File: config.mk
export PLATFORM = asap7
export DESIGN_NAME = hazard_stall_controller
export DESIGN_NICKNAME = d
export VERILOG_FILES = /design/src/rtl/hazard_stall_controller.sv
export SDC_FILE = /design/constraint.sdc
export NUM_CORES = 1
export LEC_CHECK = 0
export BUFFER_PORTS_ARGS = -buffer_cell BUFx4_ASAP7_75t_R
export CORE_AREA = 0.8 0.8 7.4 7
export CORNER = WC
export DETAILED_ROUTE_END_ITERATION = 10
export DIE_AREA = 0 0 8.2 7.8
export GPL_TIMING_DRIVEN = 0
export PLACE_DENSITY = 0.68
export RECOVER_POWER = 25
export SYNTH_ARGS = -nofsm -noshare
export SYNTH_HDL_FRONTEND = slang
export SYNTH_SLANG_ARGS = --single-unit
File: constraint.sdc
# times in ps, capacitances in fF
create_clock -name clk -period 540 [get_ports clk]
set_clock_uncertainty 15 [all_clocks]
set_input_delay 27 -clock clk [delete_from_list [all_inputs] [get_ports clk]]
set_output_delay 27 -clock clk [all_outputs]
set_load 2 [all_outputs]
File: src/rtl/hazard_stall_controller.sv
// Hazard sequencer for the 5-stage MIPS core: load-use, branch-after-load, divide occupancy, data-memory wait.
// Optional stall performance counter enabled by defining HAZARD_STALL_PERF_EN.
module hazard_stall_controller #(
    parameter int DIV_LATENCY = 32,
    parameter int REG_ADDR_W  = 5
) (
    input  logic                  clk,
    input  logic                  rst_n,
    input  logic [REG_ADDR_W-1:0] id_rs,
    input  logic [REG_ADDR_W-1:0] id_rt,
    input  logic                  id_uses_rt,
    input  logic                  id_is_branch,
    input  logic                  id_is_div,
    input  logic                  id_reads_hilo,
    input  logic                  id_ex_MemRead,
    input  logic                  id_ex_RegWrite,
    input  logic [REG_ADDR_W-1:0] id_ex_write_register,
    input  logic                  ex_mem_MemRead,
    input  logic [REG_ADDR_W-1:0] ex_mem_write_register,
    input  logic                  branch_taken,
    input  logic                  dmem_ready,
    output logic                  pc_write,
    output logic                  if_id_write,
    output logic                  if_id_flush,
    output logic                  id_ex_flush,
    output logic                  pipe_hold,
    output logic                  div_busy,
    output logic [15:0]           stall_cycles
);

    typedef enum logic [1:0] {
        RUN      = 2'd0,
        MEM_WAIT = 2'd1,
        DIV_WAIT = 2'd2
    } state_t;

    localparam logic [7:0] DIV_LOAD = 8'(DIV_LATENCY);

    state_t     r_state;
    state_t     w_state_next;
    logic [7:0] r_div_cnt;

    logic w_ex_hit;
    logic w_mem_hit;
    logic w_lu;
    logic w_br1;
    logic w_br2;
    logic w_dv;
    logic w_mem_wait;
    logic w_run_slot;
    logic w_div_accept;

    // Destination register 0 never matches a source.
    assign w_ex_hit  = (id_ex_write_register != '0) &&
                       ((id_ex_write_register == id_rs) ||
                        (id_uses_rt && (id_ex_write_register == id_rt)));
    assign w_mem_hit = (ex_mem_write_register != '0) &&
                       ((ex_mem_write_register == id_rs) ||
                        (id_uses_rt && (ex_mem_write_register == id_rt)));

    assign w_lu       = id_ex_MemRead & w_ex_hit;
    assign w_br1      = id_is_branch & id_ex_RegWrite & w_ex_hit;
    assign w_br2      = id_is_branch & ex_mem_MemRead & w_mem_hit;
    assign div_busy   = (r_div_cnt != 8'd0);
    assign w_dv       = (id_is_div | id_reads_hilo) & div_busy;
    assign w_mem_wait = ex_mem_MemRead & ~dmem_ready;

    always_ff @(posedge clk or negedge rst_n) begin
        if (!rst_n) begin
            r_state <= RUN;
        end else begin
            r_state <= w_state_next;
        end
    end

    always_comb begin
        w_state_next = r_state;
        pc_write     = 1'b1;
        if_id_write  = 1'b1;
        if_id_flush  = 1'b0;
        id_ex_flush  = 1'b0;
        pipe_hold    = 1'b0;
        w_div_accept = 1'b0;
        w_run_slot   = 1'b0;

        case (r_state)
            RUN: begin
                w_run_slot = 1'b1;
            end
            MEM_WAIT: begin
                pipe_hold   = 1'b1;
                pc_write    = 1'b0;
                if_id_write = 1'b0;
                if (dmem_ready) begin
                    w_state_next = RUN;
                end
            end
            DIV_WAIT: begin
                if (w_mem_wait) begin
                    pipe_hold    = 1'b1;
                    pc_write     = 1'b0;
                    if_id_write  = 1'b0;
                    w_state_next = MEM_WAIT;
                end else if (div_busy) begin
                    pc_write    = 1'b0;
                    if_id_write = 1'b0;
                    id_ex_flush = 1'b1;
                end else begin
                    // Divider just drained: the waiting instruction issues this cycle.
                    w_run_slot = 1'b1;
                end
            end
            default: begin
                w_state_next = RUN;
            end
        endcase

        if (w_run_slot) begin
            if (w_mem_wait) begin
                pipe_hold    = 1'b1;
                pc_write     = 1'b0;
                if_id_write  = 1'b0;
                w_state_next = MEM_WAIT;
            end else if (w_dv) begin
                pc_write     = 1'b0;
                if_id_write  = 1'b0;
                id_ex_flush  = 1'b1;
                w_state_next = DIV_WAIT;
            end else if (w_lu | w_br1 | w_br2) begin
                pc_write     = 1'b0;
                if_id_write  = 1'b0;
                id_ex_flush  = 1'b1;
                w_state_next = RUN;
            end else begin
                if_id_flush  = branch_taken;
                w_div_accept = id_is_div;
                w_state_next = RUN;
            end
        end

        // Outputs show their reset values while reset is held.
        if (!rst_n) begin
            w_state_next = RUN;
            pc_write     = 1'b1;
            if_id_write  = 1'b1;
            if_id_flush  = 1'b0;
            id_ex_flush  = 1'b0;
            pipe_hold    = 1'b0;
            w_div_accept = 1'b0;
        end
    end

    always_ff @(posedge clk or negedge rst_n) begin
        if (!rst_n) begin
            r_div_cnt <= 8'd0;
        end else if (w_div_accept) begin
            r_div_cnt <= DIV_LOAD;
        end else if (r_div_cnt != 8'd0) begin
            r_div_cnt <= r_div_cnt - 8'd1;
        end
    end

`ifdef HAZARD_STALL_PERF_EN
    logic [15:0] r_stall_cycles;

    always_ff @(posedge clk or negedge rst_n) begin
        if (!rst_n) begin
            r_stall_cycles <= 16'd0;
        end else if (!pc_write && (r_stall_cycles != 16'hFFFF)) begin
            r_stall_cycles <= r_stall_cycles + 16'd1;
        end
    end

    assign stall_cycles = r_stall_cycles;
`else
    assign stall_cycles = 16'd0;
`endif

endmodule

Word level (Yosys, flattened, before mapping). Cells that the tools add are included.

$add $sub $neg: 1. Equality and inequality tests: 9. Multiplexer cells: 41. Bitwise logic cells: 11. Reductions and logical operators: 12.

Operators with widths (count): $mux 1 (29); $eq 5x5->1 (4); $mux 8 (2); $mux 2 (6); $reduce_bool 5->1 (2); $ne 4x4->1 const B (2); $reduce_bool 8->1 (1); $sub 8x1->8 const B (1); $and 1x1->1 (7); $pmux 1 s2 (3); $pmux 2 s3 (1); $logic_and 1x1->1 (4); $ne 3x3->1 const B (1); $or 1x1->1 (3); $reduce_and 3->1 (1); $eq 2x1->1 const B (1); $eq 2x2->1 const B (1); $logic_not 2->1 (1); $logic_or 1x1->1 (2); $reduce_bool 2->1 (1); $not 1->1 (1).

Flip-flop bits (word level): 10. Input bits: 31. Output and inout port bits: 22. Logic and storage cells: 76.

Depth between registers and ports, before layout. Gate-level depths: netlist (run 1).

Depth in word-level cells: 13. Depth in mapped cells: 6. Gate-level depth less buffers: 5.

Worst setup path before layout (run 1). OpenSTA, ideal clock, no wires.

Path kind: register -> output. Start: register r_div_cnt[2]. End: output pc_write. Arrival time: 389.1 ps. Required time: 498.0 ps. Path slack: 108.9 ps. Cell stages (with the launch flop): 7. Buffers on the path: 1. Cells stage by stage: DFFASRHQNx1 -> AND5x2 -> NAND3x2 -> AND2x2 -> AOI221x1 -> AO221x2 -> BUFx2.

Longest elaborated chain between the ends: 9. Elaborated cells on any way between the ends: 11. Classes of those cells: mux (9); bitwise (1); reduce/logical (1).

Ends and longest elaborated chain: start: declaration (RTL line 41) `logic [7:0] r_div_cnt;`; start signal: assignment (RTL line 159) `r_div_cnt <= r_div_cnt - 8'd1;`; $reduce_bool 8->1 (*) (RTL line 64) `assign div_busy = (r_div_cnt != 8'd0);`; named net div_busy (RTL line 27) `output logic div_busy,`; $mux 1 (2 in a row); $pmux 1 s2; $mux 1 (3 in a row); $mux 1 (*) (2 in a row); end: declaration (RTL line 22) `output logic pc_write,`.

Mark *: on every way through the listed nets, which the timed path passes. The rest lies on a longest branch.

Final worst setup path (run 1).
Start: register r_div_cnt[0]. End: output pc_write.

Longest elaborated chain between the ends: 9. Elaborated cells on any way between the ends: 11. Classes of those cells: mux (9); bitwise (1); reduce/logical (1).

Ends and longest elaborated chain: $reduce_bool 8->1 (*) (RTL line 64); $mux 1 (RTL line 104) `end else if (div_busy) begin`; $mux 1 (RTL line 99) `if (w_mem_wait) begin`; $pmux 1 s2 (RTL line 86) `case (r_state)`; $mux 1 (RTL line 129) `end else if (w_lu | w_br1 | w_br2) begin`; $mux 1 (RTL line 124) `end else if (w_dv) begin`; $mux 1 (RTL line 119) `if (w_mem_wait) begin`; $mux 1 (*) (RTL line 118) `if (w_run_slot) begin`; $mux 1 (*) (RTL line 142) `if (!rst_n) begin`.

Every way passes the cells marked *; elsewhere a longest branch is shown, timed or not.

==> impl_metrics.tcl, run 1 <==
set metrics [dict create \
    post-route-util_pct 56.04 \
    ys_ff_latch 10 \
    io_pins 53 \
    cts_sinks 10 \
    die_x_um 8.200 \
    htreeDepth 1 \
    worst-r2r-setup-slack_ps 130 \
    gr-total-overflow 0 \
    path_max_fanout 7 \
    syn-cell-area_sq_um 14.97 \
    netlist_instances 113 \
    p_clk_share_pct 10.2 \
    whs_endpoint "r_state[0]" \
    vias 1193 \
    ff_latch_area_sq_um 3.791 \
    timing.final.crit_share_pct 96.82 \
    critPathLaunchType "flop" \
    antenna_left 0 \
    synth.distinct_cells 27 \
    antenna_cells 0 \
    yosys.area.top_type "XNOR2x2" \
    area_delta_synth_final_pct 46.44 \
    routedWlPerCell_um 1.304 \
    min_period_ps 522.8 \
    synth.area.top_cells "XNOR2x2 26%, DFFASRHQNx1 25%, BUFx2 8.3%, AND3x1 4.7%, AND2x2 4.1%" \
    routed_wl_um 300 \
    rr_worst_depth 6 \
    drive_gt1_share_pct 58.60 \
    power_switching_w 0.00003148 \
    p_sw_share_pct 32.85 \
    max_freq_mhz 1913 \
    ctsLongestPathBuffers 2 \
    grt_pass1_wl_um 495 \
    dp_hpwl_um 266.8 \
    grt_pass1_vias 1267 \
    worstSkewPairLatency_ps 57 \
    ys_warn_count 1 \
    synthTopCellsByCount "24 x XNOR2x2, 17 x BUFx2, 10 x DFFASRHQNx1, 8 x AND3x1, 8 x INVx1" \
    tightest_slew_ps 109.7 \
    ys_seq_area_share_pct 25.32 \
    drt_first_pass_iters 2 \
    hold_path_startpoint "dmem_ready" \
    seq_power_share_pct 31.9 \
    n_fill_cell 229 \
    nets 219 \
    root_buffer "BUFx2" \
    rows 22 \
    critPathArrivalTime_ps 481 \
    p_leak_nw 247.2 \
    critPathKind "flop to output port" \
    maxCapViolCount 0 \
    numCtsBuffers 3 \
    synth_flop_cell "DFFASRHQNx1" \
    grt_use_total_pct 6.016 \
    core_area_sq_um 39.13 \
    ys_async_sr_fraction_pct 100.0 \
    r2r-start "r_div_cnt[0]" \
    share_comb_of_total_power_pct 57.9 \
    hold_depth 3 \
    grt_max_degree 11 \
    holdCritPathClass "primary input to flop" \
    outcome "complete, no violations" \
    multiInputGateArea_sq_um 9.360 \
    rsz0062_at_grt "false" \
    setup_viol 0 \
    yosysMostFrequentCell "XNOR2x2" \
    worst_ep_required_time_ps 498 \
    vias_per_cell 5.187 \
    cts.reportedPaths.clkPinSlew_ps 27 \
    endpoint_kind "output port" \
    syn-mean-instance-area_sq_um 0.1325 \
    start_util_pct 38.26 \
    die_y_um 7.800 \
    r2r-end "r_div_cnt[5]" \
    intPower_w 0.00006412 \
    cts_tree "done" \
    die_area_sq_um 63.96 \
    yosysTopAreaCellShare_pct 25.71 \
    portBuffers 36 \
    tns_ps 0 \
    hold_violations 0 \
    relSlewSlack_pct 65.71 \
    gp_congestion 0.4909 \
    drv_slew 0 \
    p_per_area_mw_per_mm2 4371 \
    max-vdd-ir-drop_mv 1.168 \
    drc 0 \
    holdWs_ps 2.970 \
    first_iter_violations 20 \
]
## sequential cells by signal (all words and copies together) (netlist names)
signal     cells
r_state        2
r_div_cnt      8
## layout by cell type, fill, tap and decap left out
cell,Yosys,final
XNOR2x2,24,24
AND5x1,2,2
OA21x2,3,3
BUFx2,17,30
TIELOx1,1,16
OR3x1,1,1
NOR2x1,2,2
BUFx4,0,36
OR5x1,1,1
OR2x2,2,2
AO21x1,6,6
BUFx6f,1,1
INVx1,8,8
OR4x1,2,2
NAND2x1,3,3
AO221x2,1,1
AND5x2,1,1
OA211x2,3,3
AOI22x1,1,1
AOI221x1,1,1
AND3x1,8,8
AO221x1,1,1
AND2x2,7,7
DFFASRHQNx1,10,10
AOI21x1,1,1
AND4x1,4,4
NAND3x2,1,1
TIEHIx1,1,10
## cell families (layout without fill, tap and decap cells)
kind of cell | count (synthesis) | count (layout) | share of synthesized area, %
buf+inv | 26 | 75 | 11.59
other cells | 2 | 26 | 0.5842
simple gates | 34 | 34 | 23.76
compound gates | 17 | 17 | 13.05
flops | 10 | 10 | 25.32
xor+xnor | 24 | 24 | 25.71
## layer usage
layer | up-vias | share of wire [%] | wire length, um | track usage [%]
M6 | 0 | 0 | 0 | 0
M4 | 26 | 12 | 35 | 3.095
M3 | 89 | 49 | 148 | 13.42
M2 | 587 | 31 | 92 | 10.15
M5 | 0 | 7.7 | 23 | 2.644
M7 | - | 0 | 0 | 0
M1 | 491 | - | - | -
## final cells by class
class	count	share of cell area [%]
buffer	18	6.316
tie	26	5.186
clock buffer	3	0.9973
timing repair buffer	46	20.08
tap	44	5.851
multi-input combinational	75	42.69
sequential	10	17.29
inverter	8	1.596
## critical path: stages (launching register included)
cell,delay (ps)
DFFASRHQNx1,110
AND5x2,69
NAND3x2,37
AND2x2,39
AOI221x1,31
AO221x2,66
BUFx2,31
BUFx4,40
## worst max-delay path by stage
| stage | from | end | slack [ps] |
|---|---|---|---|
| finish | r_div_cnt[0] | pc_write | 17 |
| global route | r_div_cnt[0] | pc_write | 1 |
| CTS | r_div_cnt[2] | pc_write | 0.08 |
| detailed placement | r_div_cnt[2] | pc_write | 67 |
| global placement | r_div_cnt[2] | pc_write | 70 |
| floorplan | r_div_cnt[2] | pc_write | 109 |
## power groups by stage
stage	Combinational (W)	Sequential [W]	Clock, W
2_1_floorplan	0.0000371	0.0000318	0
3_3_place_gp	0.0000465	0.0000327	0
3_5_place_dp	0.0000472	0.0000329	0
4_1_cts	0.0000475	0.0000325	0.00000982
5_1_grt	0.0000580	0.0000312	0.0000105
6_report	0.0000555	0.0000306	0.00000976
## stage by stage
| stage | worst slack [ps] | area (sq um) | total power (W) | instances |
|---|---|---|---|---|
| floorplan | 108.9 | 16.02 | 0.00006890 | 137 |
| global placement | 69.65 | 20.98 | 0.00007912 | 217 |
| detailed placement | 67.41 | 20.98 | 0.00008016 | 217 |
| CTS | 0.07711 | 21.35 | 0.00008987 | 222 |
| global route | 1.078 | 21.93 | 0.00009969 | 230 |
| finish | 17.17 | 21.93 | 0.00009584 | 230 |
## what timing repair did
action / 4_1_cts / 5_1_grt
hold endpoints to repair: 10 / 0
setup buffers: 0 / 8
hold buffers: 2 / 0
endpoints found under the setup margin: 0 / 1
resized for setup: 0 / 0
Note: power is estimated with default switching activity, not from simulation.
==> inputs of run 2 (changes only) <==
Settings changed: CORE_AREA 0.8 0.8 7.4 7 to 0.8 0.8 9.1 8.5, DIE_AREA 0 0 8.2 7.8 to 0 0 9.9 9.3, PLACE_DENSITY 0.68 to unset.
==> run 2 against run 1 <==
Compared with the run above: worst setup slack improved by 6.0 ps; global-route usage decreased by 1.6 points; first-iteration DRC count increased by 40%.
==> impl_metrics.tcl, run 2 (synthesized netlist as in run 1, its figures left out) <==
set metrics [dict create \
    area_delta_synth_final_pct 51.41 \
    gp_congestion 0.5060 \
    ctsLongestPathBuffers 2 \
    rsz0062_at_grt "false" \
    drc 0 \
    tightest_slew_ps 112.5 \
    grt_max_degree 11 \
    grt_pass1_wl_um 519 \
    share_comb_of_total_power_pct 55.1 \
    numCtsBuffers 3 \
    rows 28 \
    final_common_cell "BUFx4" \
    max-vdd-ir-drop_mv 0.9006 \
    start_util_pct 23.97 \
    p_clk_share_pct 15.4 \
    cts_sinks 10 \
    p_sw_share_pct 31.80 \
    n_fill_cell 331 \
    finalPower_w 0.0001013 \
    core_area_sq_um 62.46 \
    grt_pass1_vias 1223 \
    min_period_ps 516.9 \
    largest_reg_flops 8 \
    tns_ps 0 \
    timing.final.crit_share_pct 95.71 \
    placed_cell_area_sq_um 21.33 \
    critPathSlowestCell "DFFASRHQNx1" \
    nets 222 \
    power_switching_w 0.00003221 \
    worst_ep_required_time_ps 498 \
    worstSkewPairLatency_ps 59 \
    first_iter_violations 28 \
    path_max_fanout 5 \
    hold_violations 0 \
    outcome "complete, no violations" \
    multiInputGateArea_sq_um 9.360 \
    p_leak_nw 255.0 \
    drt_first_pass_iters 2 \
    critPathArrivalTime_ps 475 \
    routedWlPerCell_um 1.256 \
    ff_latch_area_sq_um 3.791 \
    critPathKind "flop to output port" \
    top_register "r_div_cnt" \
    endpoint_kind "output port" \
    die_area_sq_um 92.07 \
    vias_per_cell 4.862 \
    io_pins 53 \
    die_x_um 9.900 \
    grt_use_total_pct 4.383 \
    portBuffers 36 \
    maxCapViolCount 0 \
    antenna_cells 0 \
    htreeDepth 1 \
    critPathMaxStageDelay_ps 113 \
    setup_viol 0 \
    dp_hpwl_um 262.2 \
    top_regs "r_div_cnt (8), r_state (2)" \
    drive_gt1_share_pct 59.47 \
    drv_slew 0 \
    cts_tree "done" \
    critPathLaunchType "flop" \
    p_per_area_mw_per_mm2 4468 \
    relSlewSlack_pct 64.83 \
    holdCritPathClass "primary input to async pin" \
    path_cells "AND5x2 > NAND3x2 > AND2x2 > AOI221x1 > AO221x2 > BUFx2 > BUFx4" \
    max_freq_mhz 1935 \
    cts.reportedPaths.clkPinSlew_ps 32 \
    routed_wl_um 309 \
    root_buffer "BUFx2" \
    die_y_um 9.300 \
    vias 1196 \
    intPower_w 0.00006883 \
    stdcell_area_sq_um 22.67 \
    layout_common_cells "36 x BUFx4, 33 x BUFx2, 24 x XNOR2x2, 16 x TIELOx1" \
    antenna_left 0 \
    seq_power_share_pct 29.5 \
    gr-total-overflow 0 \
]
-- run 2: cell types whose count changed in the layout (fill, tap and decap cells not counted) --
cell / delta
BUFx2: +3
BUFx8: +1
-- run 2: worst paths after layout --
path | from | to | slack, ps | depth (start not counted)
setup / recovery | r_div_cnt[3] | pc_write | 23 | 7
hold / removal | rst_n | r_div_cnt[7] | 15 | 3
min in group clk | dmem_ready | r_state[0] | 17 | 4
max in group asynchronous | rst_n | r_div_cnt[1] | 468 | 3
setup reg to reg | r_div_cnt[3] | r_div_cnt[4] | 118 | 6
hold reg to reg | r_div_cnt[7] | r_div_cnt[7] | 76 | 1
-- run 2: stage by stage --
| stage | worst slack (ps) | util, % | std cells | hold slack [ps] |
|---|---|---|---|---|
| after floorplan | 108.9 | - | 137 | -16.25 |
| after global placement | 60.90 | 34.15 | 229 | 22.54 |
| after detailed placement | 59.59 | 34.15 | 229 | 23.47 |
| after CTS | 1.821 | 35.60 | 240 | 15.52 |
| after global routing | 2.870 | 36.30 | 246 | 15.46 |
| final | 23.14 | 36.30 | 246 | 14.60 |
-- run 2: area by class of cell --
| type | instances | area share [%] |
|---|---|---|
| inverters | 8 | 1.543 |
| flip-flops and latches | 10 | 16.72 |
| well taps | 56 | 7.203 |
| plain buffers | 18 | 6.109 |
| clock buffers | 4 | 1.736 |
| multi-input cells | 75 | 41.29 |
| repair buffers | 49 | 20.39 |
| tie cells | 26 | 5.016 |
-- run 2: critical path, delay by kind of cell, from the launching register on --
family / cells / cell delay (ps)
and+or+nand+nor: 3 / 132
buffers and inverters: 2 / 71
DFF: 1 / 113
AOI/OAI and AO/OA: 2 / 98
-- run 2: per-layer routing --
metal | wire length (um) | track usage (%) | vias to the layer above
M1 | - | - | 498
M3 | 139 | 8.518 | 71
M6 | 0 | 0 | 0
M4 | 24 | 2.329 | 35
M5 | 22 | 2.106 | 0
M2 | 122 | 8.524 | 592
M7 | 0 | 0 | -
-- run 2: power by group through the flow --
stage	logic [W]	clock network [W]	registers, W
global route	0.0000583	0.0000164	0.0000305
floorplan	0.0000371	0	0.0000318
finish	0.0000558	0.0000156	0.0000299
global placement	0.0000467	0	0.0000328
detailed placement	0.0000469	0	0.0000329
CTS	0.0000536	0.0000157	0.0000301
-- run 2: what timing repair did --
action,CTS,global route
gates resized for setup,0,0
endpoints found under the hold margin,11,0
pin swaps,1,2
setup endpoints to repair,1,1
hold buffers,3,0
setup buffers,4,6
==> inputs of run 3 (changes only) <==
Settings changed: CORE_AREA 0.8 0.8 9.1 8.5 to 0.8 0.8 7.9 9.8, DIE_AREA 0 0 9.9 9.3 to 0 0 8.7 10.6.
==> run 3 against run 2 <==
Compared with the run above: die area is 0.16% higher; final area grew 0.32%; sequential power about the same; sequential share of layout area fell by 0.054 points; combinational power about the same; power is 0.14% higher; fmax grew 1.6%; clock power barely moved; register-to-register slack improved by 7 ps; highest routed layer unchanged.
==> impl_metrics.tcl, run 3 (synthesized netlist as in run 1, its figures left out) <==
set metrics [dict create \
    routed_wl_um 305 \
    drv_slew 0 \
    top_register "r_div_cnt" \
    path_max_fanout 7 \
    vias_per_cell 4.589 \
    min_period_ps 508.7 \
    holdCritPathClass "primary input to async pin" \
    critPathTopFamily "simple AND/OR/NAND/NOR gates" \
    drt_first_pass_iters 2 \
    dpl.cell_count 239 \
    area_delta_synth_final_pct 51.90 \
    routedWlPerCell_um 1.206 \
    first_iter_violations 24 \
    layout_common_cells "36 x BUFx4, 30 x BUFx2, 24 x XNOR2x2, 16 x TIELOx1" \
    dp_hpwl_um 263.5 \
    max-vdd-ir-drop_mv 0.8140 \
    cts_tree "done" \
    critPathKind "flop to output port" \
    root_buffer "BUFx2" \
    gr-total-overflow 0 \
    outcome "complete, no violations" \
    share_comb_of_total_power_pct 55.2 \
    worst_ep_required_time_ps 498 \
    critPathLaunchType "flop" \
    critical_path.startpoint "r_div_cnt[3]" \
    die_y_um 10.60 \
    timing.final.crit_share_pct 94.21 \
    ctsLongestPathBuffers 2 \
    start_util_pct 23.76 \
    rsz0062_at_grt "false" \
    io_pins 53 \
    worstSkewPairLatency_ps 59 \
    worstSetupEndpoint "pc_write" \
    antenna_left 0 \
    cts_sinks 10 \
    critPathSlowestCell "DFFASRHQNx1" \
    largest_reg_flops 8 \
    r2r-start "r_div_cnt[2]" \
    rr_worst_depth 7 \
    relSlewSlack_pct 64.93 \
    htreeDepth 1 \
    p_leak_nw 249.4 \
    cts.reportedPaths.clkPinSlew_ps 32 \
    tightest_slew_ps 112.2 \
    tns_ps 0 \
    antenna_cells 0 \
    endpoint_kind "output port" \
    gp_congestion 0.5165 \
    drive_gt1_share_pct 58.82 \
    power_switching_w 0.00003241 \
    rows 33 \
    grt_max_degree 11 \
    critPathMaxStageDelay_ps 105 \
    die_x_um 8.700 \
    path_cells "AND5x2 > NAND3x2 > AND2x2 > AOI221x1 > AO221x2 > BUFx2 > BUFx4" \
    top_regs "r_div_cnt (8), r_state (2)" \
    maxCapViolCount 0 \
    worstSetupPathDepth 7 \
    grt_use_total_pct 4.160 \
    portBuffers 36 \
    grt_pass1_vias 1207 \
    max_freq_mhz 1966 \
    hold_violations 0 \
    critPathArrivalTime_ps 467 \
    p_per_area_mw_per_mm2 4459 \
    intPower_w 0.00006877 \
    vias 1161 \
    numCtsBuffers 3 \
    grt_pass1_wl_um 505 \
    nets 219 \
    p_clk_share_pct 15.1 \
    holdWs_ps 13.95 \
    die_area_sq_um 92.22 \
    final_common_cell "BUFx4" \
    finalPower_w 0.0001014 \
    r2r-end "r_div_cnt[5]" \
    fin_cells 253 \
    critPathBufInv 2 \
    core_area_sq_um 63.03 \
    placed_cell_area_sq_um 21.62 \
    setup_viol 0 \
    stdcell_area_sq_um 22.74 \
    drc 0 \
    p_sw_share_pct 31.95 \
    seq_power_share_pct 29.7 \
    worst-r2r-setup-slack_ps 125 \
]
## run 3: cell count changes in the layout (fill, tap and decap cells not counted), sizes merged
| cell | previous run | this run |
|---|---|---|
| BUF | 71 | 68 |
## run 3: per-layer routing
metal  part of all wire, %  wire length (um)  track usage, %  vias to the layer above
M1                       -                 -               -                      492
M2                      37               112           8.403                      579
M3                      47               142           7.988                       69
M4                      12                38           2.702                       21
M5                     3.6                11           1.302                        0
M6                       0                 0               0                        0
M7                       0                 0               0                        -
## run 3: area by class of cell
type,instances,area [sq um]
tap,66,1.925
multi-input combinational,75,9.360
fill,312,40.28
sequential,10,3.791
clock buffer,4,0.3937
tie,26,1.137
inverter,8,0.3499
timing repair buffer,46,4.403
buffer,18,1.385
## run 3: what timing repair did
item,4_1_cts,5_1_grt
gates resized for setup,0,0
hold buffers,3,0
setup buffers,3,4
pin swaps,0,1
endpoints found under the hold margin,11,0
setup endpoints to repair,1,1
## run 3: worst min-delay path by stage
stage,to,cells past startpoint,from
floorplan,r_div_cnt[0],0,rst_n
global placement,r_div_cnt[1],1,rst_n
detailed placement,r_div_cnt[3],1,rst_n
CTS,r_div_cnt[3],3,rst_n
global route,r_div_cnt[2],3,rst_n
finish,r_state[0],3,rst_n
## run 3: tightest hold or removal path: cells and delay by family
kind / cells / cell delay (ps)
buffers and inverters: 3 / 106
## run 3: power groups by stage
| stage | Clock [W] | Sequential, W | Combinational, W |
|---|---|---|---|
| 3_5_place_dp | 0 | 0.0000329 | 0.0000471 |
| 5_1_grt | 0.0000161 | 0.0000308 | 0.0000590 |
| 4_1_cts | 0.0000155 | 0.0000309 | 0.0000522 |
| 6_report | 0.0000153 | 0.0000302 | 0.0000560 |
| 2_1_floorplan | 0 | 0.0000318 | 0.0000371 |
| 3_3_place_gp | 0 | 0.0000329 | 0.0000466 |
## run 3: through the flow
stage | setup WS [ps] | utilization (%)
after floorplan | 108.9 | -
after global placement | 65.22 | 34.30
after detailed placement | 63.53 | 34.30
after CTS | 4.215 | 35.62
after global routing | 10.48 | 36.09
final | 31.28 | 36.09
